**src/rtl/uart_pkg.sv**
```systemverilog
// Shared register map, bit positions and TX FSM encoding for the UART register controller.
package uart_pkg;

    localparam int unsigned STAT_IDX = 0;
    localparam int unsigned CTRL_IDX = 1;
    localparam int unsigned TX_IDX   = 2;
    localparam int unsigned RX_IDX   = 3;

    localparam int unsigned CTRL_TX_EN    = 0;
    localparam int unsigned CTRL_RX_EN    = 1;
    localparam int unsigned CTRL_TX_START = 2;

    localparam int unsigned STAT_RX_VALID   = 0;
    localparam int unsigned STAT_TX_BUSY    = 1;
    localparam int unsigned STAT_TX_DONE    = 2;
    localparam int unsigned STAT_RX_OVERRUN = 16;

    typedef enum logic [2:0] {
        ST_IDLE = 3'd0,
        ST_LOAD = 3'd1,
        ST_SEND = 3'd2,
        ST_WAIT = 3'd3,
        ST_DONE = 3'd4
    } tx_state_e;

endpackage

```
**src/rtl/uart_rx_capture.sv**
```systemverilog
// Received-byte capture: builds the RX register word and the STAT bits to set,
// flagging overrun when a previous byte is still marked valid.
module uart_rx_capture
    import uart_pkg::*;
#(
    parameter int unsigned REG_WIDTH = 32
) (
    input  logic                 rx_en_i,
    input  logic                 rx_valid_i,
    input  logic [7:0]           rx_data_i,
    input  logic                 rx_pending_i,
    output logic                 rx_wr_o,
    output logic [REG_WIDTH-1:0] rx_word_o,
    output logic [REG_WIDTH-1:0] stat_set_o
);

    always_comb begin
        rx_wr_o    = 1'b0;
        rx_word_o  = '0;
        stat_set_o = '0;
        if (rx_en_i && rx_valid_i) begin
            rx_wr_o                     = 1'b1;
            rx_word_o[7:0]              = rx_data_i;
            stat_set_o[STAT_RX_VALID]   = 1'b1;
            stat_set_o[STAT_RX_OVERRUN] = rx_pending_i;
        end
    end

endmodule

```
**src/rtl/uart_reg_ctrl.sv**
```systemverilog
// UART register controller: TX FSM driving the transmitter, RX capture, and a
// merged read-modify-write of STAT that defers around CPU STAT reads.
module uart_reg_ctrl
    import uart_pkg::*;
#(
    parameter int unsigned REG_WIDTH = 32,
    parameter int unsigned REG_COUNT = 4
) (
    input  logic                           clk_i,
    input  logic                           rst_i,
    input  logic [REG_COUNT*REG_WIDTH-1:0] periph_data_i,
    input  logic                           cpu_stat_rd_i,
    output logic [REG_COUNT*REG_WIDTH-1:0] periph_data_o,
    output logic [REG_COUNT-1:0]           wr_en_periph_o,
    output logic [7:0]                     tx_data_o,
    output logic                           tx_valid_o,
    input  logic                           tx_ready_i,
    input  logic                           tx_done_i,
    input  logic [7:0]                     rx_data_i,
    input  logic                           rx_valid_i
);

    tx_state_e                      state_q, state_d;
    logic [7:0]                     tx_data_q, tx_data_d;
    logic [REG_COUNT-1:0]           wr_en_q, wr_en_d;
    logic [REG_COUNT*REG_WIDTH-1:0] periph_data_q, periph_data_d;
    logic                           pend_vld_q, pend_vld_d;
    logic [REG_WIDTH-1:0]           pend_set_q, pend_set_d;
    logic [REG_WIDTH-1:0]           pend_clr_q, pend_clr_d;

    logic [REG_WIDTH-1:0] stat_in, ctrl_in, tx_in, stat_base;
    logic [REG_WIDTH-1:0] tx_set, tx_clr, ctrl_word;
    logic                 tx_vld, ctrl_wr;
    logic                 rx_wr;
    logic [REG_WIDTH-1:0] rx_word, rx_set;
    logic [REG_WIDTH-1:0] acc_set, acc_clr;
    logic                 acc_vld;
    logic                 unused_in;

    assign stat_in   = periph_data_i[STAT_IDX*REG_WIDTH +: REG_WIDTH];
    assign ctrl_in   = periph_data_i[CTRL_IDX*REG_WIDTH +: REG_WIDTH];
    assign tx_in     = periph_data_i[TX_IDX*REG_WIDTH +: REG_WIDTH];
    assign unused_in = ^periph_data_i;

    // The bank lags our registered write by a cycle, so an in-flight STAT write is the true base.
    assign stat_base = wr_en_q[STAT_IDX] ? periph_data_q[STAT_IDX*REG_WIDTH +: REG_WIDTH]
                                         : stat_in;

    uart_rx_capture #(
        .REG_WIDTH (REG_WIDTH)
    ) u_rx_capture (
        .rx_en_i      (ctrl_in[CTRL_RX_EN]),
        .rx_valid_i   (rx_valid_i),
        .rx_data_i    (rx_data_i),
        .rx_pending_i (stat_base[STAT_RX_VALID] | pend_set_q[STAT_RX_VALID]),
        .rx_wr_o      (rx_wr),
        .rx_word_o    (rx_word),
        .stat_set_o   (rx_set)
    );

    always_comb begin
        state_d   = state_q;
        tx_data_d = tx_data_q;
        tx_set    = '0;
        tx_clr    = '0;
        tx_vld    = 1'b0;
        ctrl_wr   = 1'b0;
        ctrl_word = ctrl_in;
        unique case (state_q)
            ST_IDLE: begin
                if (ctrl_in[CTRL_TX_EN] && ctrl_in[CTRL_TX_START]) state_d = ST_LOAD;
            end
            ST_LOAD: begin
                tx_data_d                = tx_in[7:0];
                ctrl_wr                  = 1'b1;
                ctrl_word[CTRL_TX_START] = 1'b0;
                tx_vld                   = 1'b1;
                tx_set[STAT_TX_BUSY]     = 1'b1;
                tx_clr[STAT_TX_DONE]     = 1'b1;
                state_d                  = ST_SEND;
            end
            ST_SEND: begin
                if (tx_ready_i) begin
                    state_d = ST_WAIT;
                end else if (!ctrl_in[CTRL_TX_EN]) begin
                    tx_vld               = 1'b1;
                    tx_clr[STAT_TX_BUSY] = 1'b1;
                    tx_clr[STAT_TX_DONE] = 1'b1;
                    state_d              = ST_IDLE;
                end
            end
            ST_WAIT: begin
                if (tx_done_i) state_d = ST_DONE;
            end
            ST_DONE: begin
                tx_vld               = 1'b1;
                tx_clr[STAT_TX_BUSY] = 1'b1;
                tx_set[STAT_TX_DONE] = 1'b1;
                state_d              = ST_IDLE;
            end
            default: state_d = ST_IDLE;
        endcase
    end

    // Newer updates override older pending ones bit by bit; a CPU STAT read parks the lot.
    assign acc_set = (pend_set_q & ~tx_clr) | tx_set | rx_set;
    assign acc_clr = (pend_clr_q & ~(tx_set | rx_set)) | tx_clr;
    assign acc_vld = pend_vld_q | tx_vld | rx_wr;

    always_comb begin
        wr_en_d       = '0;
        periph_data_d = '0;
        pend_vld_d    = 1'b0;
        pend_set_d    = '0;
        pend_clr_d    = '0;
        if (ctrl_wr) begin
            wr_en_d[CTRL_IDX]                                 = 1'b1;
            periph_data_d[CTRL_IDX*REG_WIDTH +: REG_WIDTH] = ctrl_word;
        end
        if (rx_wr) begin
            wr_en_d[RX_IDX]                                 = 1'b1;
            periph_data_d[RX_IDX*REG_WIDTH +: REG_WIDTH] = rx_word;
        end
        if (acc_vld) begin
            if (cpu_stat_rd_i) begin
                pend_vld_d = 1'b1;
                pend_set_d = acc_set;
                pend_clr_d = acc_clr;
            end else begin
                wr_en_d[STAT_IDX]                                 = 1'b1;
                periph_data_d[STAT_IDX*REG_WIDTH +: REG_WIDTH] = (stat_base & ~acc_clr) | acc_set;
            end
        end
    end

    always_ff @(posedge clk_i) begin
        if (rst_i) begin
            state_q       <= ST_IDLE;
            tx_data_q     <= '0;
            wr_en_q       <= '0;
            periph_data_q <= '0;
            pend_vld_q    <= 1'b0;
            pend_set_q    <= '0;
            pend_clr_q    <= '0;
        end else begin
            state_q       <= state_d;
            tx_data_q     <= tx_data_d;
            wr_en_q       <= wr_en_d;
            periph_data_q <= periph_data_d;
            pend_vld_q    <= pend_vld_d;
            pend_set_q    <= pend_set_d;
            pend_clr_q    <= pend_clr_d;
        end
    end

    assign periph_data_o  = periph_data_q;
    assign wr_en_periph_o = wr_en_q;
    assign tx_data_o      = tx_data_q;
    assign tx_valid_o     = (state_q == ST_SEND);

endmodule

```
**config.mk**
```make
export PLATFORM = asap7
export DESIGN_NAME = uart_reg_ctrl
export DESIGN_NICKNAME = d
export VERILOG_FILES = /design/src/rtl/uart_pkg.sv /design/src/rtl/uart_rx_capture.sv /design/src/rtl/uart_reg_ctrl.sv
export SDC_FILE = /design/constraint.sdc
export NUM_CORES = 1
export LEC_CHECK = 0
export ABC_AREA = 1
export BUFFER_PORTS_ARGS = -buffer_cell BUFx2_ASAP7_75t_R
export CAP_MARGIN = 30
export CORE_MARGIN = 2
export CORE_UTILIZATION = 49
export CORNER = BC
export CTS_CLUSTER_SIZE = 40
export DETAILED_ROUTE_END_ITERATION = 8
export PLACE_DENSITY = 0.87
export SLEW_MARGIN = 20
export SYNTH_ARGS = -nofsm -noshare
export SYNTH_HDL_FRONTEND = slang
export SYNTH_SLANG_ARGS = --single-unit
```
**constraint.sdc**
```tcl
# times in ps, capacitances in fF
create_clock -name clk_i -period 505 [get_ports clk_i]
set_input_delay 75.75 -clock clk_i [delete_from_list [all_inputs] [get_ports clk_i]]
set_output_delay 75.75 -clock clk_i [all_outputs]
set_load 1 [all_outputs]
```
Word level (Yosys, flattened, before mapping). Index checks and enable logic that the tools add are counted.

Input bits: 142. Output and inout port bits: 141. Register bits after elaboration: 208. Word-level logic and storage cells: 72.

Reductions and logical operators: 11. Bitwise gates (word level): 19. Equality and inequality tests: 7. Muxes and demuxes: 21.

Operators with widths (number): $and 32x32->32 (3); $or 32x3->32 (2); $mux 32 (1); $not 17->32 (1); $not 3->32 (1); $not 32->32 (1); $or 32x17->32 (1); $or 32x32->32 (1); $or 3x17->17 (1); $mux 3 (4); $pmux 3 s4 (1); $reduce_or 3->1 (4); $mux 1 (10); $eq 3x2->1 const B (2); $pmux 1 s2 (3); $reduce_or 2->1 (3); $not 1->1 (5); $mux 2 (2); $ne 2x2->1 const B (2); $eq 3x1->1 const B (1); $eq 3x3->1 const B (1); $logic_not 3->1 (1); $ne 3x2->1 const B (1); $or 1x1->1 (3); 2 further kinds (3).

Longest topological paths before layout. Gate-level depths: netlist (run 1).

Depth after elaboration: 10. Gate-level depth with buffers: 9. Gate-level depth less buffers: 7.

By module. Synthesis (run 1) repeated with hierarchy kept, for this count alone.

Cells, all modules: 843. Area, all modules: 102.016 sq um.

By module, submodules not included: uart_reg_ctrl (times used 1, area an instance 96.592 sq um, cells each 767, sequential area each 50.738 sq um); uart_rx_capture (times used 1, area an instance 5.424 sq um, cells each 76, sequential area each 0.000 sq um).

Worst setup path before layout (run 1). OpenSTA, ideal clock, no wires.

Path kind: input port to flip-flop. Start: input port periph_data_i[33]. End: register periph_data_q[0], in the netlist periph_data_o[0]. Required time: 489.7 ps. Library setup time: 15.3 ps. Arrival time: 184.5 ps. Path slack: 305.2 ps. Cell stages on the path: 7. Buffers on the path: 1. Path through: NAND2x1 NAND2x1 NOR2x1 AOI21x1 NAND2x2 BUFx12f NOR2x2.

Cells in the longest elaborated chain, start to end: 9. Elaborated cells between the ends (all ways): 13. Classes of those cells: 1 x mux; 10 x bitwise; 2 x reduce/logical.

RTL lines: start: declaration (RTL line uart_reg_ctrl.sv:11) `input logic [REG_COUNT*REG_WIDTH-1:0] periph_data_i,`; $logic_and 1x1->1 * (RTL line uart_rx_capture.sv:21) `if (rx_en_i && rx_valid_i) begin`; $mux 1 * (RTL line uart_rx_capture.sv:21); $or 3x17->17 (RTL line uart_reg_ctrl.sv:107) `assign acc_clr = (pend_clr_q & ~(tx_set | rx_set)) | tx_clr;`; $not 17->32 (RTL line uart_reg_ctrl.sv:107); $and 32x32->32 (RTL line uart_reg_ctrl.sv:107); $or 32x3->32 (RTL line uart_reg_ctrl.sv:107); $not 32->32 (RTL line uart_reg_ctrl.sv:131) `periph_data_d[STAT_IDX*REG_WIDTH +: REG_WIDTH] = (stat_base & ~acc_clr) | acc_set;`; $and 32x32->32 (RTL line uart_reg_ctrl.sv:131); $or 32x32->32 (RTL line uart_reg_ctrl.sv:131); end signal: assignment (RTL line uart_reg_ctrl.sv:149) `periph_data_q <= periph_data_d;`; end: declaration (RTL line uart_reg_ctrl.sv:26) `logic [REG_COUNT*REG_WIDTH-1:0] periph_data_q, periph_data_d;`.

Mark *: on every way between the ends. The rest lies on a longest branch, timed or not. A chain may end at the register's enable or synchronous reset.

Worst setup path in the final report (run 1).
Start: register wr_en_q[0], in the netlist wr_en_periph_o[0]. End: output port wr_en_periph_o[0].

RTL lines: start: declaration (RTL line uart_reg_ctrl.sv:25) `logic [REG_COUNT-1:0] wr_en_q, wr_en_d;`; start signal: assignment (RTL line uart_reg_ctrl.sv:148) `wr_en_q <= wr_en_d;`; end: declaration (RTL line uart_reg_ctrl.sv:14) `output logic [REG_COUNT-1:0] wr_en_periph_o,`.

No word-level cell between the ends.

==> run summary, run 1 <==
The run finished with clean final reports. The critical path in this run is classified as reg -> out. The standby leakage power is 42.2 nW, and the depth of the worst hold-timing path is 2.

For this run, the register share of the synthesized area comes to 44.4%. Setup violations remaining at the end of the flow were counted as 0. The number of setup buffers added after CTS is 0.

Number of distinct library cell variants in the gate-level netlist after synthesis: 26. Headroom to the max-slew limit came out at 30.9%. The height of the die is 15.2 um, and the via total after detailed routing is 4051. The largest individual stage delay along the critical path comes from the cell DFFHQNx2_ASAP7_75t_R. Post-detailed-routing wire length: 1.43 mm. The worst setup slack for register-to-register paths came out at 194 ps. The tools report the launching element type of the critical path as a flop. In this run the cell area of the synthesized design comes to 61.7 sq um. The die outline area was 232 sq um. Walking the worst path, the cells encountered are INVx1 > BUFx2. The largest single stage delay on the critical path is 113 ps. The area share of the largest cell type after synthesis was 44.4%; the number of diodes was 0.

The final critical-path required period works out to 320 ps. The power per standard cell area is 8860 nW/um^2. The total of cells resized after clock tree synthesis is 0. TritonCTS built the clock tree. For the total global routing track utilization, the log shows 7.34%.

The worst setup path is captured at an output pin. The startpoint of the lowest-slack register-to-register path is state_q[1]. The initial utilization of the core area, before any placement, comes to 51.3%. By area the synthesized netlist is led by DFFHQNx1_ASAP7_75t_R (44%), BUFx2_ASAP7_75t_R (8.9%), OA21x2_ASAP7_75t_R (8.1%), NOR2x2_ASAP7_75t_R (7.3%), INVx1_ASAP7_75t_R (6.9%). Before CTS, the worst setup slack after placement is 190 ps. Clock-pin slew was measured on the worst setup and hold paths at 22 ps.

In this run the clock root is driven by a BUFx4_ASAP7_75t_R. For the pin with the worst max-slew slack, the measured transition is 221 ps. The insertion delay to the later sink of the worst-skew pair is 49 ps, and the count of buffers inserted at the top-level ports is 168. The tools report the number of warnings reported in the yosys synthesis log as 1.

Entering global routing, the biggest net connects 64 pins. Synthesis produced a netlist whose cell count is 491. The average wire per standard cell works out to 1.95 um. After detailed routing, the number of vias per cell comes to 5.53.

The number of buffers and inverters on the critical path came out at 2. The floorplan has 40 rows. In this run the critical register-to-register path is captured at periph_data_o[11]. The number of hold violations in the final report is 0, and the required time of the worst setup path is 429 ps. In this run the number of H-tree levels came out at 3.

The min-delay analysis places its worst path in the category in -> reg. The largest total area in the synthesized netlist belongs to DFFHQNx1_ASAP7_75t_R. Maximum buffer depth of the clock tree: 2. Before antenna repair, the detailed router went through 4 iterations. For the number of global-route vias before repair, the log shows 4033. At the end of routability-driven placement, the weighted congestion stood at 0.546. The region available for standard cell placement spans 120 sq um. The total overflow left after global routing is 0. The worst-case IR drop observed on VDD is 5.16 mV. Peak fanout along the critical path: 63. Broken down by cell family, the worst path's largest delay share belongs to flip-flops. The number of storage elements in the synthesis netlist is 94, and the highest achievable clock rate is 3.13 GHz. The area overhead of the layout relative to synthesis came out at 20.6%. The horizontal extent of the die came out at 15.2 um. On the final layout, the worst clock skew is 4.06 ps. The first routing iteration left 97 violations.

Summed over all nets, the half-perimeter wirelength after detailed placement is 1.19 mm. Clock tree synthesis found a total of 94 sinks. For this run, design rule violations remaining after detail routing come to 0. For the number of nets with antenna violations after detailed routing, the log shows 0. At the end of the flow the core is filled with cells to 61.9%.

The total clock buffers created by CTS was 9. The fraction of layout cells with a size suffix above 1 works out to 43.9%. The count of nets after finishing was 789; the top-level port count was 283. For this design, the CTS-stage hold fixing added 0 buffers. The tools report the critical hold path startpoint as periph_data_i[44]. STA puts the critical path data arrival time at 244 ps. The first global-routing pass estimated 2.14 mm of wire.

The worst hold path terminates at periph_data_o[44]. The number of cells on the worst reg-to-reg path is 7, and the worst hold-check slack is 35.5 ps. The run gives 0 ps as the total negative setup slack.

Max-cap violations in this run came to 0. After synthesis, the mean cell area works out to 0.126 sq um. The post-route fraction of the period consumed by the critical path is 63.3%, and the final worst-path setup slack is 185 ps.

The max-slew violation total from the final report was 0. Setup repair after global routing left no endpoint under its margin.
==> final cells by class <==
class,instances,area [sq um]
clock buffers,12,1.46
fillers,628,45.8
tie cells,58,2.54
repair buffers,170,12.5
multi-input cells,213,22.9
flip-flops and latches,94,27.4
inverters,101,4.55
well taps,80,2.33
clock inverters,4,0.642
==> synthesized netlist by cell type <==
master and n:
DFFHQNx1_ASAP7_75t_R 94, INVx2_ASAP7_75t_R 2, NAND2x2_ASAP7_75t_R 2, TIELOx1_ASAP7_75t_R 1
NAND3x1_ASAP7_75t_R 4, AOI21x1_ASAP7_75t_R 5, OR4x1_ASAP7_75t_R 1, AND2x2_ASAP7_75t_R 10
AO21x1_ASAP7_75t_R 1, BUFx12f_ASAP7_75t_R 3, NOR2x2_ASAP7_75t_R 31, OA211x2_ASAP7_75t_R 2
BUFx6f_ASAP7_75t_R 2, OAI21x1_ASAP7_75t_R 7, AOI211x1_ASAP7_75t_R 1, BUFx3_ASAP7_75t_R 2
NOR2x1_ASAP7_75t_R 17, INVx4_ASAP7_75t_R 1, INVx1_ASAP7_75t_R 97, NAND2x1_ASAP7_75t_R 39
NOR3x1_ASAP7_75t_R 12, OR2x2_ASAP7_75t_R 1, AND3x1_ASAP7_75t_R 31, INVx5_ASAP7_75t_R 1
OA21x2_ASAP7_75t_R 49, BUFx2_ASAP7_75t_R 75
==> logic make-up (layout without fill, tap and decap cells) <==
family,after synthesis,after routing,synth area share (%)
buf+inv,183,287,18.3
compound gates,65,65,11.2
simple gates,148,148,26.0
other cells,1,58,0.0709
flops,94,94,44.4
==> where the power goes <==
| group | internal [mW] | switching [mW] | total (mW) |
|---|---|---|---|
| logic | 0.0706 | 0.0806 | 0.151 |
| registers | 0.310 | 0.0161 | 0.326 |
| clock network | 0.0792 | 0.102 | 0.182 |
| total | 0.460 | 0.199 | 0.659 |
==> cell usage in the layout (no fill, tap or decap), drive strengths merged <==
cell type  instances
BUF              182
INV              104
DFFHQN            94
TIELO             58
OA21              49
NOR2              48
NAND2             41
AND3              31
NOR3              12
AND2              10
OAI21              7
AOI21              5
NAND3              4
OA211              2
AOI211             1
OR4                1
OR2                1
AO21               1
CKINVDC            1
==> layer usage <==
layer	wire (um)	up-vias	part of all wire, %	global-route usage (%)
M7	0	-	0	0
M6	0	0	0	0
M5	231	0	16	6.97
M4	148	170	10	3.11
M3	630	295	44	14.0
M2	416	1923	29	12.4
M1	-	1663	-	-
==> state kept, by name, indices dropped and copies added, names as in the netlist <==
signal          cells
pend_vld_q          1
pend_clr_q          4
wr_en_periph_o      3
pend_set_q          4
periph_data_o      71
tx_data_o           8
state_q             3
==> worst max path at each step <==
stage,from,to,slack (ps),cells past startpoint
after floorplan,periph_data_i[33],periph_data_o[0],305,7
after global placement,state_q[1],periph_data_o[20],195,7
after detailed placement,state_q[1],periph_data_o[21],190,7
after CTS,wr_en_periph_o[0],wr_en_periph_o[0],192,2
after global routing,wr_en_periph_o[0],wr_en_periph_o[0],174,2
final,wr_en_periph_o[0],wr_en_periph_o[0],185,2
==> metrics by stage <==
stage / total power, mW / instance area [sq um] / cells
3_5_place_dp: 0.489 / 72.3 / 716
3_3_place_gp: 0.486 / 72.3 / 716
5_1_grt: 0.679 / 74.4 / 732
6_report: 0.659 / 74.4 / 732
2_1_floorplan: 0.461 / 64.2 / 548
4_1_cts: 0.661 / 74.4 / 732
(Power assumes the default switching activity.)
==> run 2: changes to the inputs <==
--- a/config.mk
+++ b/config.mk
@@ -5,15 +5,15 @@
 export SDC_FILE = /design/constraint.sdc
 export NUM_CORES = 1
 export LEC_CHECK = 0
-export ABC_AREA = 1
+export ABC_AREA = 0
 export BUFFER_PORTS_ARGS = -buffer_cell BUFx2_ASAP7_75t_R
 export CAP_MARGIN = 30
 export CORE_MARGIN = 2
-export CORE_UTILIZATION = 49
+export CORE_UTILIZATION = 40
 export CORNER = BC
 export CTS_CLUSTER_SIZE = 40
 export DETAILED_ROUTE_END_ITERATION = 8
-export PLACE_DENSITY = 0.87
+export PLACE_DENSITY = 0.79
 export SLEW_MARGIN = 20
 export SYNTH_ARGS = -nofsm -noshare
 export SYNTH_HDL_FRONTEND = slang
==> constraint.sdc (replaced) <==
# times in ps, capacitances in fF
create_clock -name clk_i -period 290 [get_ports clk_i]
set_input_delay 43.5 -clock clk_i [delete_from_list [all_inputs] [get_ports clk_i]]
set_output_delay 43.5 -clock clk_i [all_outputs]
set_load 1 [all_outputs]
==> run 2 against run 1 <==
Against the previous run:
- worst setup slack got worse by 110 ps
- design area decreased by 7.8%
- sequential power increased by 61%
- clock-buffer cell count increased by 4
- clock power increased by 96%
- sequential cell count unchanged
- register-to-register slack got worse by 120 ps
- largest power group unchanged
- largest cell class unchanged
- via count decreased by 3.7%
- critical path type unchanged
- critical endpoint unchanged
- utilization decreased by 9.6 points
- critical path depth unchanged
- die area increased by 5.5%
- routed wire length decreased by 5.8%
==> run summary, run 2 <==
Post-CTS timing repair inserted 0 buffers for setup. Setup violations remaining at the end of the flow were counted as 0. The count of unresolved DRC violations after routing is 0, and the M3 layer wire length in the routed design is 582 um. For this run, the post-layout net count is 745. Main combinational cell family by area after synthesis: buffers and inverters. The launching element type of the critical path is a flop. The area overhead of the layout relative to synthesis is 26.7%. The library cell used most frequently in the layout, excluding fill and tap cells, is BUFx2_ASAP7_75t_R. By area the synthesized netlist is led by DFFHQNx1_ASAP7_75t_R (51%), BUFx2_ASAP7_75t_R (9.7%), OA211x2_ASAP7_75t_R (8.6%), INVx1_ASAP7_75t_R (7.4%), AND2x2_ASAP7_75t_R (6.5%).

Once the floorplan was initialized, standard cells occupied 41.3% of the core. The maximum cell stage delay along the critical path is 46 ps, and the height of the die is 15.6 um. The tools report the M3 capacity usage during global routing as 12.3%.

Timing analysis after detailed placement gives a worst setup slack of 76.5 ps. Counting instances, the worst hold path has a depth of 2. Setup repair after global routing left no endpoint under its margin. Number of hold violations in the final report: 0.

The most used routing layer in global routing was M3. The post-synthesis share of cell area spent on xor and xnor gates is 0%, and the total clock buffers created by CTS is 9. The number of cells on the worst reg-to-reg path is 6, and the post-route fraction of the period consumed by the critical path is 74.1%. The critical hold path startpoint is rx_data_i[1].

The highest achievable clock rate is 4.65 GHz, and the max-slew violation total from the final report is 0. In this run the deepest clock path goes through 2 buffers. The register with the most flip-flops in the layout has 71 of them. After Yosys synthesis, full adders, half adders and majority gates account for 0% of the synthesized area. Clock latency on the worst-skew pair, taken at its later pin, is 48 ps. In this run the number of H-tree levels came out at 3. The first TritonRoute pass finished after 3 iterations.

STA classifies the critical path endpoint as an output pin. In this run the critical register-to-register path is launched from state_q[1]. The tools report the pin count of the biggest net entering global routing as 34. The logs give 2.02 mm for the wire length of the first global-routing pass and 69 for the first-iteration detailed-routing DRC count. For the post-cts hold buffer count, the log shows 0.

0 antenna diodes ended up in the layout. The standby leakage power is 42.4 nW, and the register clock-pin slew on the reported worst setup and hold paths is 21 ps. In this run the register-to-register setup slack is 77 ps. For this run, the total global-route usage over all layers was measured as 6.56%. The run gives 3770 as the number of global-route vias before repair. After detailed routing, the total wire length is 1.34 mm.

For this block, wires on M2 add up to 422 um. At the end of routability-driven placement, the weighted congestion stood at 0.574. The mean number of vias per cell came out at 5.64. The die is 15.6 um wide.

DFFHQNx1_ASAP7_75t_R is the most common cell in the netlist. After routing, the total negative slack on setup checks comes to 0 ps. The endpoint arrival time on the critical path was 171 ps; the peak fanout along the critical path was 33. The remaining global-route overflow is 0, and the number of storage elements in the synthesis netlist is 94.

In this run the count of I/O pins placed on the die edge is 283. The number of nets with antenna violations after detailed routing came out at 0. The routed design uses 193 um of M4 wire. The slew at the pin closest to its max-slew limit came out at 104 ps. The logs give 0 for the total of cells resized after clock tree synthesis and 131 sq um for the area of the core region. The area share of the largest cell type after synthesis works out to 50.6%. Die outline area: 244 sq um.

For this design, the sink count on the clock tree is 94. For the final database, setup skew stands at 3.13 ps. Of all cell types, the one taking the most synthesized area is DFFHQNx1_ASAP7_75t_R.

In the global route stage, M2 resource usage came out at 11.1%. By count the netlist is led by DFFHQNx1_ASAP7_75t_R (94), INVx1_ASAP7_75t_R (92), BUFx2_ASAP7_75t_R (72), AND2x2_ASAP7_75t_R (40), OA211x2_ASAP7_75t_R (40). The final worst-path setup slack came out at 75.2 ps.

Dividing the detail-routed wire length by the instance count gives 1.94 um. Average size of a mapped cell: 0.125 sq um. The tools report the required time of the worst setup path as 247 ps. The worst slew slack as a fraction of its limit is 67.5%, and the number of maximum-capacitance constraint violations is 0. The run gives 434 as the instance count of the mapped netlist.

In this run the core area contains 42 standard-cell rows. The clock period could shrink to 215 ps. The number of distinct library cell variants in the gate-level netlist after synthesis was 24; the maximum vdd drop was 4.61 mV. CTS placed an instance of BUFx4_ASAP7_75t_R at the clock tree root. The final route contains 3901 vias. Cells fill 52.3% of the core in the end. The most used flip-flop cell after synthesis is DFFHQNx1_ASAP7_75t_R. The simple-gate area share of the yosys netlist is 16.1%.

For hold timing, the worst endpoint is periph_data_o[97]. The run finished with clean final reports. Cells with a size suffix above 1 make up 47.2% of the layout. TritonCTS built the clock tree. In this run the critical register-to-register path is captured at periph_data_o[25]. The synthesized netlist devotes 14.9% of its cell area to compound gates. Power per standard cell area: 15000 nW/um^2.

The worst min-delay path class is in -> reg. The critical path class is reg -> out. Walking the worst path, the cells encountered are INVx2 > BUFx2. Number of warnings reported in the yosys synthesis log: 1.

The cell at the slowest stage of the critical path was INVx2_ASAP7_75t_R. Leaving out fill and tap cells, the most frequent cells in the layout are BUFx2_ASAP7_75t_R (174), DFFHQNx1_ASAP7_75t_R (94), INVx1_ASAP7_75t_R (91), TIELOx1_ASAP7_75t_R (58). The post-synthesis sequential area ratio was 50.6%; the count of buffers inserted at the top-level ports was 168. In this run the cell area of the synthesized design comes to 54.1 sq um. For this run, global-route usage on M4 was measured as 5.01%. The HPWL after detailed placement is 1.12 mm. The post-synthesis async set-or-reset flop share was 0%.
==> run 2: cell types whose count changed after synthesis, moves of 13 or more <==
cell / change
NOR2x2_ASAP7_75t_R: -31
AO21x1_ASAP7_75t_R: +15
OA21x2_ASAP7_75t_R: -42
AND2x2_ASAP7_75t_R: +30
AND3x1_ASAP7_75t_R: -18
OA211x2_ASAP7_75t_R: +38
NOR2x1_ASAP7_75t_R: -13
==> run 2: kinds of logic after synthesis <==
group | after synthesis
DFF | 94
and+or+nand+nor | 98
AOI/OAI and AO/OA | 71
buffers and inverters | 170
other | 1
==> run 2: area by class of cell <==
class / instances / area (sq um)
Tie cell: 58 / 2.54
Multi-Input combinational cell: 169 / 16.8
Tap cell: 84 / 2.45
Clock buffer: 16 / 2.25
Sequential cell: 94 / 27.4
Timing Repair Buffer: 178 / 13.0
Fill cell: 658 / 62.5
Inverter: 93 / 4.10
==> run 2: layer usage <==
layer | share of wire (%) | vias to the layer above
M7 | 0 | -
M6 | 0 | 0
M5 | 11 | 0
M4 | 14 | 146
M3 | 43 | 316
M2 | 31 | 1884
M1 | - | 1555
==> run 2: worst max path at each step <==
stage                                 start                end  slack [ps]  cells past startpoint
after global placement    periph_data_i[32]  periph_data_o[22]          79                      7
after global routing      wr_en_periph_o[0]  wr_en_periph_o[0]          65                      2
final                     wr_en_periph_o[0]  wr_en_periph_o[0]          75                      2
after CTS                 wr_en_periph_o[0]  wr_en_periph_o[0]          73                      2
after detailed placement  periph_data_i[32]  periph_data_o[15]          77                      7
after floorplan                  state_q[0]  periph_data_o[10]          97                      6
==> run 2: critical path: cells and delay by family (launching register included) <==
family | cells | cell delay (ps)
buf+inv | 2 | 73
flops | 1 | 45
==> run 2: where the power goes <==
part	total [mW]	internal [mW]	switching (mW)
clock	0.357	0.195	0.161
sequential	0.525	0.515	0.0102
combinational	0.148	0.0775	0.0706
total	1.03	0.788	0.242
==> run 2: metrics by stage <==
step | area, sq um | std cells | hold slack [ps] | power [mW]
after CTS | 68.2 | 687 | 0.583 | 1.03
after global placement | 66.0 | 671 | 41.0 | 0.689
after floorplan | 56.6 | 491 | 38.8 | 0.656
after global routing | 68.6 | 692 | 0.155 | 1.06
final | 68.6 | 692 | 3.11 | 1.03
after detailed placement | 66.0 | 671 | 41.2 | 0.691
